--- src/rtl/local_mem_result_bank.sv ---
// Multi-entry signed result store: overwrite or accumulate writes, registered reads,
// and a sequencer that zeroes every entry one per cycle between layers.
module local_mem_result_bank #(
    parameter int DATA_W = 32,
    parameter int DEPTH  = 16,
    parameter int ADDR_W = $clog2(DEPTH),
    parameter int SAT_EN = 1
) (
    input  logic              clk,
    input  logic              rst,
    input  logic              read_result_signal,
    input  logic [ADDR_W-1:0] read_result_addr,
    input  logic              write_result_signal,
    input  logic [ADDR_W-1:0] write_result_addr,
    input  logic [DATA_W-1:0] write_result_data,
    input  logic              write_result_mode,
    input  logic              clear_start,
    output logic [DATA_W-1:0] read_result_data,
    output logic              read_result_valid,
    output logic              clear_busy,
    output logic              clear_done,
    output logic              acc_overflow
);

    typedef enum logic {IDLE, CLEAR} state_t;

    localparam logic [ADDR_W:0]   DEPTH_L  = (ADDR_W+1)'(DEPTH);
    localparam logic [ADDR_W-1:0] PTR_LAST = ADDR_W'(DEPTH - 1);
    localparam logic [DATA_W-1:0] SAT_MAX  = {1'b0, {(DATA_W-1){1'b1}}};
    localparam logic [DATA_W-1:0] SAT_MIN  = {1'b1, {(DATA_W-1){1'b0}}};

    logic [DATA_W-1:0] mem [DEPTH];
    state_t            state_reg;
    logic [ADDR_W-1:0] ptr_reg;

    logic              rd_in_range;
    logic              wr_in_range;
    logic              wr_en;
    logic [DATA_W-1:0] wr_cur;
    logic [DATA_W:0]   wr_sum;
    logic              wr_ovf;
    logic [DATA_W-1:0] wr_next;

    assign rd_in_range = {1'b0, read_result_addr}  < DEPTH_L;
    assign wr_in_range = {1'b0, write_result_addr} < DEPTH_L;
    // A clear request in the same cycle takes priority over any write.
    assign wr_en = (state_reg == IDLE) && write_result_signal && !clear_start && wr_in_range;

    always_comb begin
        wr_cur  = wr_in_range ? mem[write_result_addr] : '0;
        wr_sum  = {wr_cur[DATA_W-1], wr_cur} + {write_result_data[DATA_W-1], write_result_data};
        wr_ovf  = write_result_mode && (wr_sum[DATA_W] != wr_sum[DATA_W-1]);
        wr_next = write_result_data;
        if (write_result_mode) begin
            if (wr_ovf && (SAT_EN != 0)) begin
                wr_next = wr_sum[DATA_W] ? SAT_MIN : SAT_MAX;
            end else begin
                wr_next = wr_sum[DATA_W-1:0];
            end
        end
    end

    always_ff @(posedge clk) begin
        if (!rst) begin
            for (int i = 0; i < DEPTH; i++) begin
                mem[i] <= '0;
            end
            state_reg         <= IDLE;
            ptr_reg           <= '0;
            read_result_data  <= '0;
            read_result_valid <= 1'b0;
            clear_busy        <= 1'b0;
            clear_done        <= 1'b0;
            acc_overflow      <= 1'b0;
        end else begin
            // Reads sample the array before this edge's update: read-before-write.
            read_result_valid <= read_result_signal;
            if (read_result_signal && (state_reg == IDLE) && rd_in_range) begin
                read_result_data <= mem[read_result_addr];
            end else begin
                read_result_data <= '0;
            end

            clear_done <= 1'b0;
            case (state_reg)
                IDLE: begin
                    if (clear_start) begin
                        state_reg    <= CLEAR;
                        ptr_reg      <= '0;
                        clear_busy   <= 1'b1;
                        acc_overflow <= 1'b0;
                    end else if (wr_en) begin
                        mem[write_result_addr] <= wr_next;
                        if (wr_ovf) begin
                            acc_overflow <= 1'b1;
                        end
                    end
                end
                CLEAR: begin
                    mem[ptr_reg] <= '0;
                    if (ptr_reg == PTR_LAST) begin
                        state_reg  <= IDLE;
                        ptr_reg    <= '0;
                        clear_busy <= 1'b0;
                        clear_done <= 1'b1;
                    end else begin
                        ptr_reg <= ptr_reg + 1'b1;
                    end
                end
                default: state_reg <= IDLE;
            endcase
        end
    end

endmodule

--- config.mk ---
export PLATFORM = asap7
export DESIGN_NAME = local_mem_result_bank
export DESIGN_NICKNAME = d
export VERILOG_FILES = /design/src/rtl/local_mem_result_bank.sv
export SDC_FILE = /design/constraint.sdc
export NUM_CORES = 1
export LEC_CHECK = 0
export ABC_AREA = 1
export BUFFER_PORTS_ARGS = -buffer_cell BUFx2_ASAP7_75t_R
export CAP_MARGIN = 40
export CORE_ASPECT_RATIO = 1.25
export CORE_MARGIN = 1
export CORE_UTILIZATION = 65
export CORNER = TC
export CTS_BUF_LIST = BUFx8_ASAP7_75t_R BUFx16f_ASAP7_75t_R
export CTS_CLUSTER_SIZE = 24
export DETAILED_ROUTE_END_ITERATION = 10
export PLACE_DENSITY = 0.84
export SKIP_CTS_REPAIR_TIMING = 1
export SYNTH_ARGS = -nofsm -noshare
export SYNTH_HDL_FRONTEND = slang
export SYNTH_SLANG_ARGS = --single-unit
--- constraint.sdc ---
# times in ps, capacitances in fF
create_clock -name clk -period 1835 [get_ports clk]
set_input_delay 367 -clock clk [delete_from_list [all_inputs] [get_ports clk]]
set_output_delay 367 -clock clk [all_outputs]
set_load 0.5 [all_outputs]
--- asap7_excerpts/config.mk ---
# From asap7/config.mk (excerpt)
# The design's config.mk overrides what is set with ?=.
export DONT_USE_CELLS          = *x1p*_ASAP7* *xp*_ASAP7*
export DONT_USE_CELLS          += SDF* ICG*
export MIN_ROUTING_LAYER       ?= M2
export MIN_CLK_ROUTING_LAYER   ?= M4
export MAX_ROUTING_LAYER       ?= M7
--- asap7_excerpts/tech.lef ---
# From asap7/lef/asap7_tech_1x_201209.lef (excerpt)
LAYER M1
  TYPE ROUTING ;
  DIRECTION VERTICAL ;
  PITCH 0.036 ;
  WIDTH 0.018 ;
END M1
LAYER M2
  TYPE ROUTING ;
  DIRECTION HORIZONTAL ;
  WIDTH 0.018 ;
  PITCH 0.045 0.036 ;
END M2
LAYER M3
  TYPE ROUTING ;
  DIRECTION VERTICAL ;
  PITCH 0.036 ;
  WIDTH 0.018 ;
END M3
LAYER M4
  TYPE ROUTING ;
  DIRECTION HORIZONTAL ;
  PITCH 0.048 ;
  WIDTH 0.024 ;
END M4
LAYER M5
  TYPE ROUTING ;
  DIRECTION VERTICAL ;
  PITCH 0.048 ;
  WIDTH 0.024 ;
END M5
LAYER M6
  TYPE ROUTING ;
  DIRECTION HORIZONTAL ;
  PITCH 0.064 ;
  WIDTH 0.032 ;
END M6
LAYER M7
  TYPE ROUTING ;
  DIRECTION VERTICAL ;
  PITCH 0.064 ;
  WIDTH 0.032 ;
  TYPE ROUTING ;
  DIRECTION VERTICAL ;
END M7
# From asap7/lef/asap7sc7p5t_28_R_1x_220121a.lef (excerpt)
SITE asap7sc7p5t
  CLASS CORE ;
  SIZE 0.054 BY 0.270 ;
END asap7sc7p5t
--- asap7_excerpts/setRC.tcl ---
# From asap7/setRC.tcl (excerpt)
# Resistance in kohm and capacitance in fF, per um of wire. Final timing uses extracted values instead.
set_layer_rc -layer M2 -resistance 4.62311E-02 -capacitance 1.84542E-01
set_layer_rc -layer M3 -resistance 3.63251E-02 -capacitance 1.53955E-01
set_layer_rc -layer M4 -resistance 2.03083E-02 -capacitance 1.89434E-01
set_layer_rc -layer M5 -resistance 1.93005E-02 -capacitance 1.71593E-01
set_layer_rc -layer M6 -resistance 1.18619E-02 -capacitance 1.76146E-01
set_layer_rc -layer M7 -resistance 1.25311E-02 -capacitance 1.47030E-01
set_wire_rc -signal -resistance 3.23151E-02 -capacitance 1.73323E-01
set_wire_rc -clock -resistance 5.13971E-02 -capacitance 1.44549E-01
--- asap7_excerpts/cells.lib ---
/* Excerpt of the cell library that the flow read, with its values unchanged. Cells: for some kinds
   of gate, the type with the most total area after synthesis (run 1). Some cells of the worst setup
   path after synthesis (run 1) are included. Delay tables are given for some arcs of that path.
   Units and nominal conditions, the same in each file, are given once. Other cells, attributes and
   tables are omitted. */
/* asap7/lib/NLDM/asap7sc7p5t_AO_RVT_TT_nldm_211120.lib.gz */
library (asap7sc7p5t_AO_RVT_TT_nldm_211120) {
  delay_model : table_lookup;
  capacitive_load_unit (1,ff);
  leakage_power_unit : "1pW";
  time_unit : "1ps";
  voltage_unit : "1V";
  nom_temperature : 25;
  nom_voltage : 0.7;
  operating_conditions (PVT_0P7V_25C) {
    process : 1;
    temperature : 25;
    voltage : 0.7;
  }
  cell (AO21x1_ASAP7_75t_R) {
    area : 0.08748;
    leakage_power () {
      value : 121.333;
    }
    pin (Y) {
      direction : output;
      function : "(A1 * A2) + (B)";
    }
    pin (A1) {
      direction : input;
      capacitance : 0.556025;
    }
    pin (A2) {
      direction : input;
      capacitance : 0.57002;
    }
    pin (B) {
      direction : input;
      capacitance : 0.570737;
    }
  }
}
/* asap7/lib/NLDM/asap7sc7p5t_INVBUF_RVT_TT_nldm_220122.lib.gz */
library (asap7sc7p5t_INVBUF_RVT_TT_nldm_211120) {
  lu_table_template (delay_template_7x7_x1) {
    variable_1 : input_net_transition;
    variable_2 : total_output_net_capacitance;
  }
  cell (BUFx12f_ASAP7_75t_R) {
    area : 0.26244;
    pin (Y) {
      direction : output;
      function : "A";
      timing () {
        related_pin : "A";
        timing_sense : positive_unate;
        timing_type : combinational;
        cell_rise (delay_template_7x7_x1) {
          index_1 ("5, 10, 20, 40, 80, 160, 320");
          index_2 ("5.76, 11.52, 23.04, 46.08, 92.16, 184.32, 368.64");
          values ( \
            "15.1862, 17.7752, 22.2719, 30.6077, 46.8387, 79.0733, 143.455", \
            "16.961, 19.547, 24.0485, 32.4115, 48.6556, 80.9249, 145.258", \
            "20.194, 22.7676, 27.2723, 35.6106, 51.8465, 84.1, 148.491", \
            "25.062, 27.7024, 32.2982, 40.6709, 56.8764, 89.1262, 153.534", \
            "31.7529, 34.5034, 39.1339, 47.5545, 63.868, 96.2138, 160.479", \
            "40.5799, 43.5814, 48.4611, 56.9025, 73.1442, 105.411, 169.9", \
            "51.7309, 55.1891, 60.4784, 69.1332, 85.4139, 117.54, 181.874" \
          );
        }
      }
    }
    pin (A) {
      direction : input;
      capacitance : 2.34288;
    }
  }
}
/* asap7/lib/NLDM/asap7sc7p5t_OA_RVT_TT_nldm_211120.lib.gz */
library (asap7sc7p5t_OA_RVT_TT_nldm_211120) {
  lu_table_template (delay_template_7x7_x1) {
    variable_1 : input_net_transition;
    variable_2 : total_output_net_capacitance;
  }
  cell (OAI21x1_ASAP7_75t_R) {
    area : 0.11664;
    leakage_power () {
      value : 140.085;
    }
    pin (Y) {
      direction : output;
      function : "(!A1 * !A2) + (!B)";
      timing () {
        related_pin : "A2";
        timing_sense : negative_unate;
        timing_type : combinational;
        cell_rise (delay_template_7x7_x1) {
          index_1 ("5, 10, 20, 40, 80, 160, 320");
          index_2 ("0.72, 1.44, 2.88, 5.76, 11.52, 23.04, 46.08");
          values ( \
            "10.3322, 13.1683, 18.7966, 29.9517, 52.2451, 96.7766, 185.788", \
            "11.6909, 14.5349, 20.1832, 31.3675, 53.6559, 98.1501, 187.188", \
            "14.1583, 17.2087, 22.8561, 34.0502, 56.3046, 100.952, 189.98", \
            "17.7709, 21.4119, 27.9083, 39.3948, 61.8334, 106.403, 195.057", \
            "22.9054, 27.3503, 35.5232, 49.1045, 72.5953, 117.166, 206.036", \
            "29.9966, 36.0839, 46.4939, 63.1631, 91.4179, 138.746, 228.205", \
            "40.5997, 48.6266, 61.9226, 83.4973, 119.041, 175.968, 270.975" \
          );
        }
      }
    }
    pin (A1) {
      direction : input;
      capacitance : 1.1124;
    }
    pin (A2) {
      direction : input;
      capacitance : 0.952497;
    }
    pin (B) {
      direction : input;
      capacitance : 1.25069;
    }
  }
}
/* asap7/lib/NLDM/asap7sc7p5t_SEQ_RVT_TT_nldm_220123.lib */
library (asap7sc7p5t_SEQ_RVT_TT_nldm_220123) {
  cell (DFFHQNx1_ASAP7_75t_R) {
    area : 0.2916;
    leakage_power () {
      value : 229.737;
    }
    pin (QN) {
      direction : output;
      function : "IQN";
    }
    pin (CLK) {
      direction : input;
      capacitance : 0.474736;
    }
    pin (D) {
      direction : input;
      capacitance : 0.558822;
    }
    ff (IQN,IQNN) {
      clocked_on : "CLK";
      next_state : "!D";
    }
  }
}
/* asap7/lib/NLDM/asap7sc7p5t_SIMPLE_RVT_TT_nldm_211120.lib.gz */
library (asap7sc7p5t_SIMPLE_RVT_TT_nldm_211120) {
  lu_table_template (delay_template_7x7_x1) {
    variable_1 : input_net_transition;
    variable_2 : total_output_net_capacitance;
  }
  cell (NAND2x1_ASAP7_75t_R) {
    area : 0.08748;
    leakage_power () {
      value : 91.2355;
    }
    pin (Y) {
      direction : output;
      function : "(!A) + (!B)";
      timing () {
        related_pin : "B";
        timing_sense : negative_unate;
        timing_type : combinational;
        cell_rise (delay_template_7x7_x1) {
          index_1 ("5, 10, 20, 40, 80, 160, 320");
          index_2 ("0.72, 1.44, 2.88, 5.76, 11.52, 23.04, 46.08");
          values ( \
            "8.419, 11.4826, 17.3441, 28.825, 51.5979, 97.0323, 187.847", \
            "10.162, 13.1686, 19.0423, 30.5922, 53.3917, 98.8044, 189.635", \
            "13.3084, 16.7799, 22.6515, 34.1504, 57.0868, 102.469, 193.251", \
            "17.7759, 22.5123, 29.8862, 41.8162, 64.6018, 110.272, 200.694", \
            "24.1527, 30.6965, 40.686, 55.8825, 79.3889, 124.63, 215.237", \
            "33.4962, 42.2914, 56.0224, 77.1194, 108.249, 155.287, 246.146", \
            "47.5216, 58.9688, 78.0247, 106.629, 149.89, 212.137, 307.112" \
          );
        }
      }
    }
    pin (A) {
      direction : input;
      capacitance : 0.990183;
    }
    pin (B) {
      direction : input;
      capacitance : 0.990331;
    }
  }
}
The excerpt's cells in the synthesized netlist (run 1) --
Cells by type:
- DFFHQNx1 | count 553, area 161.255 sq um
- OAI21x1 | count 740, area 86.314 sq um
- NAND2x1 | count 887, area 77.595 sq um
- AO21x1 | count 789, area 69.022 sq um
- BUFx12f | count 5, area 1.312 sq um
- other types (27) | count 2018, area 163.398 sq um
- total | count 4992, area 558.895 sq um

Worst setup path after synthesis (run 1), arc by arc --
Ideal clock, no wire load.
Start of the path: path kind input to register, input arrival 367.0 ps
Arc by arc:
- BUFx6f | timing arc A to Y, transitions fall to fall, input transition 0.0 ps, load capacitance 10.37 fF, cell delay 19.3 ps
- INVx5 | timing arc A to Y, transitions fall to rise, input transition 16.5 ps, load capacitance 6.18 fF, cell delay 12.8 ps
- BUFx12f | timing arc A to Y, transitions rise to rise, input transition 15.2 ps, load capacitance 13.81 fF, cell delay 22.1 ps
- BUFx12f | timing arc A to Y, transitions rise to rise, input transition 15.9 ps, load capacitance 7.86 fF, cell delay 19.8 ps
- BUFx4f | timing arc A to Y, transitions rise to rise, input transition 11.2 ps, load capacitance 9.74 fF, cell delay 26.0 ps
- AOI21x1 | timing arc A2 to Y, transitions rise to fall, input transition 25.3 ps, load capacitance 0.96 fF, cell delay 12.6 ps
- AOI21x1 | timing arc A2 to Y, transitions fall to rise, input transition 18.0 ps, load capacitance 1.10 fF, cell delay 15.2 ps
- AOI21x1 | timing arc A1 to Y, transitions rise to fall, input transition 24.1 ps, load capacitance 0.95 fF, cell delay 13.9 ps
- NAND2x1 | timing arc A to Y, transitions fall to rise, input transition 16.5 ps, load capacitance 2.09 fF, cell delay 20.1 ps
- AOI21x1 | timing arc A1 to Y, transitions rise to fall, input transition 26.1 ps, load capacitance 1.63 fF, cell delay 16.9 ps
- INVx1 | timing arc A to Y, transitions fall to rise, input transition 19.5 ps, load capacitance 2.00 fF, cell delay 17.4 ps
- FAx1 | timing arc B to CON, transitions rise to fall, input transition 22.0 ps, load capacitance 2.73 fF, cell delay 33.0 ps
- NAND3x1 | timing arc C to Y, transitions fall to rise, input transition 48.9 ps, load capacitance 0.95 fF, cell delay 30.1 ps
- OAI21x1 | timing arc A2 to Y, transitions rise to fall, input transition 29.4 ps, load capacitance 2.50 fF, cell delay 18.6 ps
- INVx1 | timing arc A to Y, transitions fall to rise, input transition 24.6 ps, load capacitance 0.95 fF, cell delay 13.8 ps
- OAI21x1 | timing arc A2 to Y, transitions rise to fall, input transition 15.5 ps, load capacitance 3.99 fF, cell delay 19.9 ps
- NAND2x1 | timing arc B to Y, transitions fall to rise, input transition 31.2 ps, load capacitance 0.99 fF, cell delay 17.4 ps
- NAND2x1 | timing arc B to Y, transitions rise to fall, input transition 18.6 ps, load capacitance 1.88 fF, cell delay 14.1 ps
- AOI21x1 | timing arc A2 to Y, transitions fall to rise, input transition 17.2 ps, load capacitance 4.16 fF, cell delay 27.0 ps
- XNOR2x2 | timing arc A to Y, transitions rise to fall, input transition 42.9 ps, load capacitance 0.95 fF, cell delay 42.4 ps
- OAI21x1 | timing arc A2 to Y, transitions fall to rise, input transition 10.6 ps, load capacitance 4.32 fF, cell delay 25.9 ps
- BUFx4f | timing arc A to Y, transitions rise to rise, input transition 45.0 ps, load capacitance 9.52 fF, cell delay 34.8 ps
- OAI21x1 | timing arc A2 to Y, transitions rise to fall, input transition 25.6 ps, load capacitance 6.92 fF, cell delay 30.7 ps
- BUFx6f | timing arc A to Y, transitions fall to fall, input transition 48.2 ps, load capacitance 9.52 fF, cell delay 33.9 ps
- OAI21x1 | timing arc A2 to Y, transitions fall to rise, input transition 16.7 ps, load capacitance 0.56 fF, cell delay 12.7 ps
At the end point: data arrival time 917.5 ps, data required time 1813.5 ps, path slack 896.0 ps

==> results.cfg, run 1 <==
[sta]
fin_ws_ps = 613
fin_crit_sh_pct = 66.6
hold_viol = 0
slew_headroom_pct = -26.0
fin_worst_skew_ps = 17.1
fin_crit_ps = 1222
finalMaxSlewViolations = 85
setup_tns_ps = 0
clock.fmax_mhz = 818
finalSetupViolations = 0
grt_setup_unrepaired = no
tightest_slew_ps = 403

[status]
violations = slew limit
status = finished with violations

[floorplan]
initial_core_util_pct = 65.3
core_area_sq_um = 856
die-area_sq_um = 982
num_rows = 121
io_pins = 82
die_y_um = 34.8
chipWidth_um = 28.2

[synthesis]
yosys_register_bits = 553
synth_seq_area_share_pct = 28.9
synth_compound_area_share_pct = 38.7
syn_inst = 4992
synthAdderAreaFrac_pct = 0.0365
synth_area_per_cell_sq_um = 0.112
syn_area_sq_um = 559
synthSimpleGateAreaFrac_pct = 19.1
synth.distinct_cells = 32
yosys_warnings = 1
synthXorXnorAreaFrac_pct = 1.52
syn_nets = 5039
synth_comb_area_leader = compound AO/OA/AOI/OAI gates

[worst_setup_path]
cp_cell_sequence = BUFx4, INVx4, BUFx3, AOI21x1, AOI21x1, NAND2x1, INVx1, OAI21x1, NAND2x1, NOR2x1, INVx1, NOR2x1, AND2x2, NAND2x1, NAND2x1, AOI21x1, XNOR2x2, OAI21x1, BUFx3, OAI21x1, OAI21x1
cp_slowest_stage_delay_ps = 128
r2r_start = mem[15][0]
rrSetupSlack_ps = 1093
cp-start-kind = input port
critPathRequiredTime_ps = 1917
path_max_fanout = 47
r2r-end = mem[10][0]
critical_path_class = in2reg
reg2reg_depth = 20
critPathSlowestCell = INVx4
arrival_ps = 1304
end_kind = flop

[global_route]
grt.m2_usage_pct = 41.7
grt_pass1_wl_um = 22300
grtUsageTotal_pct = 18.4
grt_pass1_vias = 37709
grt_use_m3_pct = 38.7
gr-usage-m4_pct = 5.86
grt_max_degree = 111
busiest_layer = M2
overflow = 0

[place]
port_buffers = 81
dp_hpwl_um = 8960
post-place-ws_ps = 561
gp_congestion = 0.631

[final_layout]
mostFrequentLayoutCell = NAND2x1
largest_reg_flops = 512
drive_gt1_share_pct = 10.5
fin_util_pct = 65.8
syn_to_final_growth_pct = 0.673
n_antenna_cell = 0
nets = 4844
final_cell_mix = NAND2x1 (887), AO21x1 (789), INVx1 (744), OAI21x1 (740), DFFHQNx1 (553)

[power_and_ir_drop]
power.density_nw_per_um2 = 1520
worst_ir_drop_vdd_uv = 1110
finalPower_mw = 0.856
p_leak_nw = 496

[cts]
cts_tree = done
cts_buffers = 29
h-tree-depth = 1
clock_sinks = 553
clockRootBuffer = BUFx8
clk_pin_slew_worst_paths_ps = 18
clk_latency_ps = 112
clock_path_buffers = 3

[detailed_routing]
ant_nets = 0
firstDrtPassIters = 5
wirelength_um = 15500
via_per_inst = 8.42
drc_errors = 0
avgRoutedWirePerCell_um = 3.03
vias = 43111
drtIter0Drc = 663

[worst_hold_path]
worstHoldStart = acc_overflow
whs_path_depth = 2
min_to = acc_overflow
hold_path.class = reg2reg

[job]
drv_cap = 0
==> logic make-up (layout without fill, tap and decap cells) <==
logic type      Yosys count  after routing
flops                   553            553
compound gates         2075           2075
simple gates           1190           1190
fa+ha+maj                 1              1
xor+xnor                 53             53
buf+inv                1120            947
==> metrics by stage <==
| stage | cells | hold slack, ps | cell area, sq um |
|---|---|---|---|
| floorplan | 4992 | 62.6 | 559 |
| global placement | 5057 | 64.3 | 547 |
| detailed placement | 5068 | 67.3 | 551 |
| CTS | 5121 | 67.5 | 562 |
| global route | 5122 | 70.0 | 563 |
| finish | 5122 | 67.7 | 563 |
==> Yosys cell counts <==
| cell | number | share of area (%) |
|---|---|---|
| NOR2x2 | 1 | 0.026 |
| BUFx2 | 247 | 3.2 |
| OR4x1 | 1 | 0.018 |
| INVx2 | 1 | 0.010 |
| AND3x1 | 6 | 0.094 |
| INVx4 | 1 | 0.016 |
| AOI21x1 | 362 | 7.6 |
| AOI211x1 | 1 | 0.031 |
| BUFx4f | 23 | 0.48 |
| NAND2x1 | 887 | 14 |
| OAI21x1 | 740 | 15 |
| BUFx5 | 7 | 0.15 |
| XOR2x2 | 47 | 1.3 |
| INVx5 | 1 | 0.018 |
| OR2x2 | 2 | 0.031 |
| INVx1 | 744 | 5.8 |
| DFFHQNx1 | 553 | 29 |
| BUFx12f | 5 | 0.23 |
| XNOR2x2 | 6 | 0.17 |
| AND2x2 | 60 | 0.94 |
| FAx1 | 1 | 0.037 |
| NOR2x1 | 196 | 3.1 |
| NAND3x1 | 28 | 0.80 |
| NOR3x1 | 1 | 0.029 |
| BUFx3 | 48 | 0.75 |
| BUFx4 | 5 | 0.091 |
| BUFx6f | 38 | 0.99 |
| OA211x2 | 2 | 0.042 |
| NAND2x2 | 6 | 0.16 |
| OA21x2 | 181 | 3.3 |
| OR3x1 | 2 | 0.031 |
| AO21x1 | 789 | 12 |
==> worst max-delay path, delay by kind of cell <==
| kind | cells | cell delay, ps |
|---|---|---|
| AND/OR/NAND/NOR | 7 | 152 |
| XOR/XNOR | 1 | 43 |
| buffers and inverters | 6 | 380 |
| AO/OA/AOI/OAI | 7 | 271 |
==> area by class of cell <==
| type | count | area, sq um |
|---|---|---|
| Multi-Input combinational cell | 3319 | 332 |
| Tap cell | 303 | 8.84 |
| Inverter | 747 | 33.0 |
| Clock inverter | 19 | 1.31 |
| Fill cell | 4656 | 293 |
| Timing Repair Buffer | 147 | 16.6 |
| Clock buffer | 34 | 9.89 |
| Sequential cell | 553 | 161 |
==> worst max path at each step <==
stage                                     from  slack (ps)  cells past startpoint         end
after global placement    write_result_addr[2]         564                     21  mem[2][30]
after detailed placement  write_result_addr[2]         561                     21  mem[2][30]
after CTS                 write_result_addr[2]         669                     21  mem[10][0]
final                     write_result_addr[2]         613                     21  mem[10][0]
after floorplan           write_result_addr[0]         896                     25  mem[11][0]
after global routing      write_result_addr[2]         609                     21  mem[2][30]
==> report_power, final <==
part	total [mW]	switching [mW]	internal [mW]
Clock	0.249	0.131	0.118
Sequential	0.374	0.00550	0.369
Combinational	0.233	0.158	0.0743
Total	0.856	0.295	0.561
==> per-layer routing <==
layer,wire (um),share of wire (%),vias to the layer above
M7,8,0.052,-
M6,19,0.12,4
M5,418,2.7,16
M4,3240,21,385
M3,7620,49,4231
M2,4200,27,22874
M1,-,-,15601
Note: power is estimated with default switching activity, not from simulation.
==> run 2, diff against run 1 <==
--- a/config.mk
+++ b/config.mk
@@ -5,17 +5,17 @@
 export SDC_FILE = /design/constraint.sdc
 export NUM_CORES = 1
 export LEC_CHECK = 0
-export ABC_AREA = 1
+export ABC_AREA = 0
 export BUFFER_PORTS_ARGS = -buffer_cell BUFx2_ASAP7_75t_R
 export CAP_MARGIN = 40
 export CORE_ASPECT_RATIO = 1.25
 export CORE_MARGIN = 1
-export CORE_UTILIZATION = 65
+export CORE_UTILIZATION = 64
 export CORNER = TC
 export CTS_BUF_LIST = BUFx8_ASAP7_75t_R BUFx16f_ASAP7_75t_R
 export CTS_CLUSTER_SIZE = 24
 export DETAILED_ROUTE_END_ITERATION = 10
-export PLACE_DENSITY = 0.84
+export PLACE_DENSITY = 0.83
 export SKIP_CTS_REPAIR_TIMING = 1
 export SYNTH_ARGS = -nofsm -noshare
 export SYNTH_HDL_FRONTEND = slang
==> constraint.sdc (replaced) <==
# times in ps, capacitances in fF
create_clock -name clk -period 1150 [get_ports clk]
set_input_delay 230 -clock clk [delete_from_list [all_inputs] [get_ports clk]]
set_output_delay 230 -clock clk [all_outputs]
set_load 0.5 [all_outputs]
==> run 2 against run 1 <==
  * The flow still finishes with violations (slew limit)
  * Global-route usage grew 0.20 points
  * Clock-buffer cell count grew 3
  * Sequential power grew 59%
  * Largest cell class unchanged
  * Highest routed layer unchanged
  * Area after synthesis shrank 6.3%
  * Utilization shrank 1.3 points
  * Register-to-register slack lost 710 ps
==> results.cfg, run 2 <==
[detailed_routing]
via_per_inst = 9.32
firstDrtPassIters = 5
drtIter0Drc = 1578
vias = 43639
ant_nets = 0
drc_errors = 0
wirelength_um = 15200
avgRoutedWirePerCell_um = 3.24

[worst_setup_path]
cp-start-kind = input port
critPathRequiredTime_ps = 1236
end_kind = flop
critical_path_class = in2reg
arrival_ps = 1068
path_max_fanout = 71

[final_layout]
fin_cells = 4680
fin_util_pct = 64.4
drive_gt1_share_pct = 25.9
syn_to_final_growth_pct = 0.131
n_antenna_cell = 0
mostFrequentLayoutCell = INVx1
largest_reg_flops = 512
final_cell_mix = INVx1 (571), AND3x1 (562), DFFHQNx1 (553), AO21x1 (549), NAND2x1 (412)
nets = 4410

[sta]
grt_setup_unrepaired = no
finalSetupViolations = 0
hold_viol = 0
finalMaxSlewViolations = 93
setup_tns_ps = 0
fin_crit_sh_pct = 85.4
slew_headroom_pct = -16.5
fin_crit_ps = 982
tightest_slew_ps = 373
fin_worst_skew_ps = 16.5
clock.fmax_mhz = 1020

[cts]
h-tree-depth = 1
clk_latency_ps = 111
clockRootBuffer = BUFx8
clock_path_buffers = 3
clock_sinks = 553
cts_tree = done
clk_pin_slew_worst_paths_ps = 18
cts_buffers = 30

[synthesis]
synth_most_common_cell = INVx1
synth_area_per_cell_sq_um = 0.114
synthTopCellsByCount = INVx1 (571), AND3x1 (562), DFFHQNx1 (553)
synthFlopType = DFFHQNx1
synthTopCellsByArea = DFFHQNx1 (31%), AND3x1 (9.4%), AO21x1 (9.2%)
yosysTopAreaCellShare_pct = 30.8
syn_inst = 4604
syn_area_sq_um = 524
synth.distinct_cells = 50
synth_seq_area_share_pct = 30.8
syn_nets = 4651
synthArstFlopShare_pct = 0
yosys_register_bits = 553
synth_top_area_cell = DFFHQNx1
yosys_warnings = 1

[global_route]
grtUsageTotal_pct = 18.6
grt_pass1_wl_um = 21700
grt_max_degree = 213
overflow = 0
grt_pass1_vias = 36659

[floorplan]
die-area_sq_um = 937
core_area_sq_um = 814
io_pins = 82
num_rows = 118
initial_core_util_pct = 64.3
die_y_um = 34.0
chipWidth_um = 27.6

[power_and_ir_drop]
p_leak_nw = 479
finalPower_mw = 1.35
power.density_nw_per_um2 = 2580
worst_ir_drop_vdd_uv = 1780

[status]
status = finished with violations
violations = slew limit

[place]
port_buffers = 81
dp_hpwl_um = 8710
gp_congestion = 0.636
dp.cells = 4625

[job]
drv_cap = 0

[worst_hold_path]
hold_path.class = reg2reg
-- run 2: changes by cell type in the layout (fill, tap and decap cells not counted), sizes merged, moves of 117 or more --
cell,before,now
OAI21,740,40
AND3,6,562
NAND2,893,412
OA211,2,385
AOI21,362,15
OR3,2,214
INV,766,589
AND2,60,231
AO21,789,648
NOR2,197,80
-- run 2: worst max-delay path, cell delays in order --
cell	delay, ps
BUFx8	29
INVx6	78
BUFx3	70
AO21x1	34
AOI221x1	16
AO32x1	56
XOR2x2	45
OA211x2	27
AO21x1	27
AO21x1	35
AOI21x1	19
OA21x2	35
XNOR2x1	78
AND2x2	82
OAI21x1	77
AO32x1	45
-- run 2: layout make-up --
cell class | instances | area, sq um
Tap cell | 296 | 8.63
Fill cell | 4575 | 290
Timing Repair Buffer | 143 | 13.6
Sequential cell | 553 | 161
Clock buffer | 37 | 10.8
Inverter | 574 | 25.3
Multi-Input combinational cell | 3061 | 303
Clock inverter | 16 | 1.39
-- run 2: stage by stage --
| stage | hold WS, ps | instance area, sq um | setup slack, ps |
|---|---|---|---|
| 3_3_place_gp | 66.7 | 511 | 118 |
| 6_report | 67.4 | 524 | 168 |
| 5_1_grt | 69.8 | 524 | 180 |
| 3_5_place_dp | 67.6 | 511 | 109 |
| 4_1_cts | 67.7 | 523 | 224 |
| 2_1_floorplan | 64.4 | 524 | 312 |
-- run 2: cells by family (layout without fill, tap and decap cells) --
| family | count (synthesis) | count (layout) | synth area share [%] |
|---|---|---|---|
| adders and majority gates | 33 | 33 | 0.841 |
| DFF | 553 | 553 | 30.8 |
| buffers and inverters | 990 | 770 | 11.3 |
| and+or+nand+nor | 1605 | 1605 | 27.3 |
| xor gates and xnor gates | 45 | 45 | 1.38 |
| AOI/OAI and AO/OA | 1378 | 1378 | 28.4 |
-- run 2: final timing paths --
check	start	end	slack (ps)	cells after the start
min reg2reg	clear_busy	clear_busy	67	2
min	clear_busy	clear_busy	67	2
max	write_result_addr[0]	mem[2][29]	168	16
max reg2reg	mem[3][0]	mem[2][29]	380	17
-- run 2: layer usage --
metal	routed length, um	track usage, %
M2	4250	41.2
M3	7480	39.6
M4	2790	4.76
M5	609	4.68
M6	29	0
M7	12	0.136
-- run 2: where the power goes --
part	switching, mW	internal, mW	total [mW]
combinational	0.200	0.140	0.341
clock	0.213	0.205	0.417
sequential	0.00770	0.587	0.595
==> run 3, diff against run 2 <==
--- a/config.mk
+++ b/config.mk
@@ -15,7 +15,7 @@
 export CTS_BUF_LIST = BUFx8_ASAP7_75t_R BUFx16f_ASAP7_75t_R
 export CTS_CLUSTER_SIZE = 24
 export DETAILED_ROUTE_END_ITERATION = 10
-export PLACE_DENSITY = 0.83
+export PLACE_DENSITY = 0.9
 export SKIP_CTS_REPAIR_TIMING = 1
 export SYNTH_ARGS = -nofsm -noshare
 export SYNTH_HDL_FRONTEND = slang
==> run 3 against run 2 <==
  * Fmax decreased by 4.7%
  * Sequential cell count unchanged
  * Critical path depth unchanged
  * Hold slack improved by 2.2 ps
  * Largest power group unchanged
  * The flow now finishes without violations
  * Clock skew decreased by 1.9 ps
  * Global-route usage decreased by 0.16 points
  * Highest routed layer unchanged
  * Critical endpoint is now mem[3][29]
  * Final cell count about the same
  * Sequential power about the same
  * First-iteration DRC count increased by 2.2%
==> results.cfg, run 3 (synthesized netlist as in run 2, its figures left out) <==
[worst_setup_path]
critPathRequiredTime_ps = 1238
r2r-end = mem[3][29]
r2r_start = mem[1][0]
critical_path_class = in2reg
rrSetupSlack_ps = 395
cp_cell_sequence = BUFx8, INVx6, BUFx6f, AO21x1, AO22x1, OR4x1, AND4x1, AND4x1, AO221x1, AO21x1, AOI21x1, OA21x2, XNOR2x1, AND2x2, OAI21x1, AO32x1
path_max_fanout = 86
cp_slowest_stage_delay_ps = 101
crit_buf_inv = 3
end_kind = flop
cp_top_family = compound AO/OA/AOI/OAI gates
critPathLaunch = write_result_addr[0]
arrival_ps = 1119
reg2reg_depth = 17
cp-start-kind = input port
critPathSlowestCell = INVx6

[place]
port_buffers = 81
place_area_sq_um = 512
post-place-ws_ps = 94.9
dp_hpwl_um = 8910
gp_congestion = 0.637
dp.cells = 4630

[floorplan]
num_rows = 118
core_area_sq_um = 814
initial_core_util_pct = 64.3
io_pins = 82
die_y_um = 34.0
die-area_sq_um = 937
chipWidth_um = 27.6

[global_route]
overflow = 0
grt_max_degree = 139
grt_pass1_wl_um = 21600
grt_pass1_vias = 37478
grtUsageTotal_pct = 18.4

[worst_hold_path]
worstHoldStart = clear_busy
min_to = clear_busy
whs_path_depth = 2
hold_path.class = reg2reg

[detailed_routing]
ant_nets = 0
wirelength_um = 15100
firstDrtPassIters = 5
avgRoutedWirePerCell_um = 3.21
drtIter0Drc = 1613
via_per_inst = 9.30
vias = 43560
drc_errors = 0

[status]
status = complete, no violations

[cts]
cts_buffers = 29
h-tree-depth = 1
clockRootBuffer = BUFx8
cts_tree = done
clk_latency_ps = 109
clock_sinks = 553
clock_path_buffers = 3
clk_pin_slew_worst_paths_ps = 18

[power_and_ir_drop]
p_leak_nw = 479
worst_ir_drop_vdd_uv = 2160
power.density_nw_per_um2 = 2540

[sta]
hold_viol = 0
tightest_slew_ps = 308
clock.fmax_mhz = 970
fin_crit_sh_pct = 89.7
grt_setup_unrepaired = no
finalMaxSlewViolations = 0
finalSetupViolations = 0
fin_worst_skew_ps = 14.6
fin_ws_ps = 119
slew_headroom_pct = 3.73
fin_crit_ps = 1031
setup_tns_ps = 0

[final_layout]
fin_cells = 4683
syn_to_final_growth_pct = 0.153
nets = 4414
drive_gt1_share_pct = 25.9
fin_util_pct = 64.4
largest_reg_flops = 512
stdcell_area_sq_um = 524
mostFrequentLayoutCell = INVx1
final_cell_mix = INVx1 (574), AND3x1 (562), DFFHQNx1 (553), AO21x1 (549), NAND2x1 (412)
n_antenna_cell = 0

[job]
drv_cap = 0
-- run 3: changes by cell type in the layout (fill, tap and decap cells not counted), sizes merged --
cell,before,now
BUF,180,182
INV,589,590
-- run 3: layout make-up --
class / instances / area (sq um)
Clock buffer: 34 / 9.89
Multi-Input combinational cell: 3061 / 303
Inverter: 574 / 25.3
Sequential cell: 553 / 161
Clock inverter: 17 / 1.39
Tap cell: 296 / 8.63
Fill cell: 4146 / 289
Timing Repair Buffer: 148 / 14.7
-- run 3: worst max path at each step --
stage	to	slack [ps]	depth (start not counted)
6_report	mem[3][29]	119	16
2_1_floorplan	mem[10][10]	312	22
3_5_place_dp	mem[2][29]	95	18
5_1_grt	mem[2][29]	143	16
3_3_place_gp	mem[3][29]	100	19
4_1_cts	mem[3][29]	207	19
-- run 3: power breakdown --
group / switching [mW] / internal, mW
combinational: 0.200 / 0.141
clock: 0.207 / 0.187
sequential: 0.00791 / 0.587
total: 0.415 / 0.915
-- run 3: metal layers --
layer	up-vias	GRT usage (%)	share of wire (%)	wire, um
M7	-	0.178	0.093	14
M6	4	0	0.15	23
M5	14	4.88	4.3	646
M4	578	5.68	20	3030
M3	4900	39.6	50	7480
M2	22695	39.2	26	3860
M1	15369	-	-	-
-- run 3: worst register-to-register path: stages, from the launching register on --
cell and delay (ps):
DFFHQNx1 63, AND2x2 29, AO21x1 21, AO22x1 27
OR4x1 44, AOI21x1 33, INVx1 26, FAx1 36
OA31x2 36, OA22x2 27, AO211x2 31, AO31x2 25
AO21x1 29, AO31x2 32, XNOR2x1 62, AND2x2 85
OAI21x1 90, AO32x1 48
-- run 3: through the flow --
step	hold WS [ps]	total power [mW]
2_1_floorplan	64.4	0.915
3_3_place_gp	68.0	0.942
3_5_place_dp	67.4	0.946
4_1_cts	67.8	1.31
5_1_grt	70.5	1.35
6_report	69.5	1.33
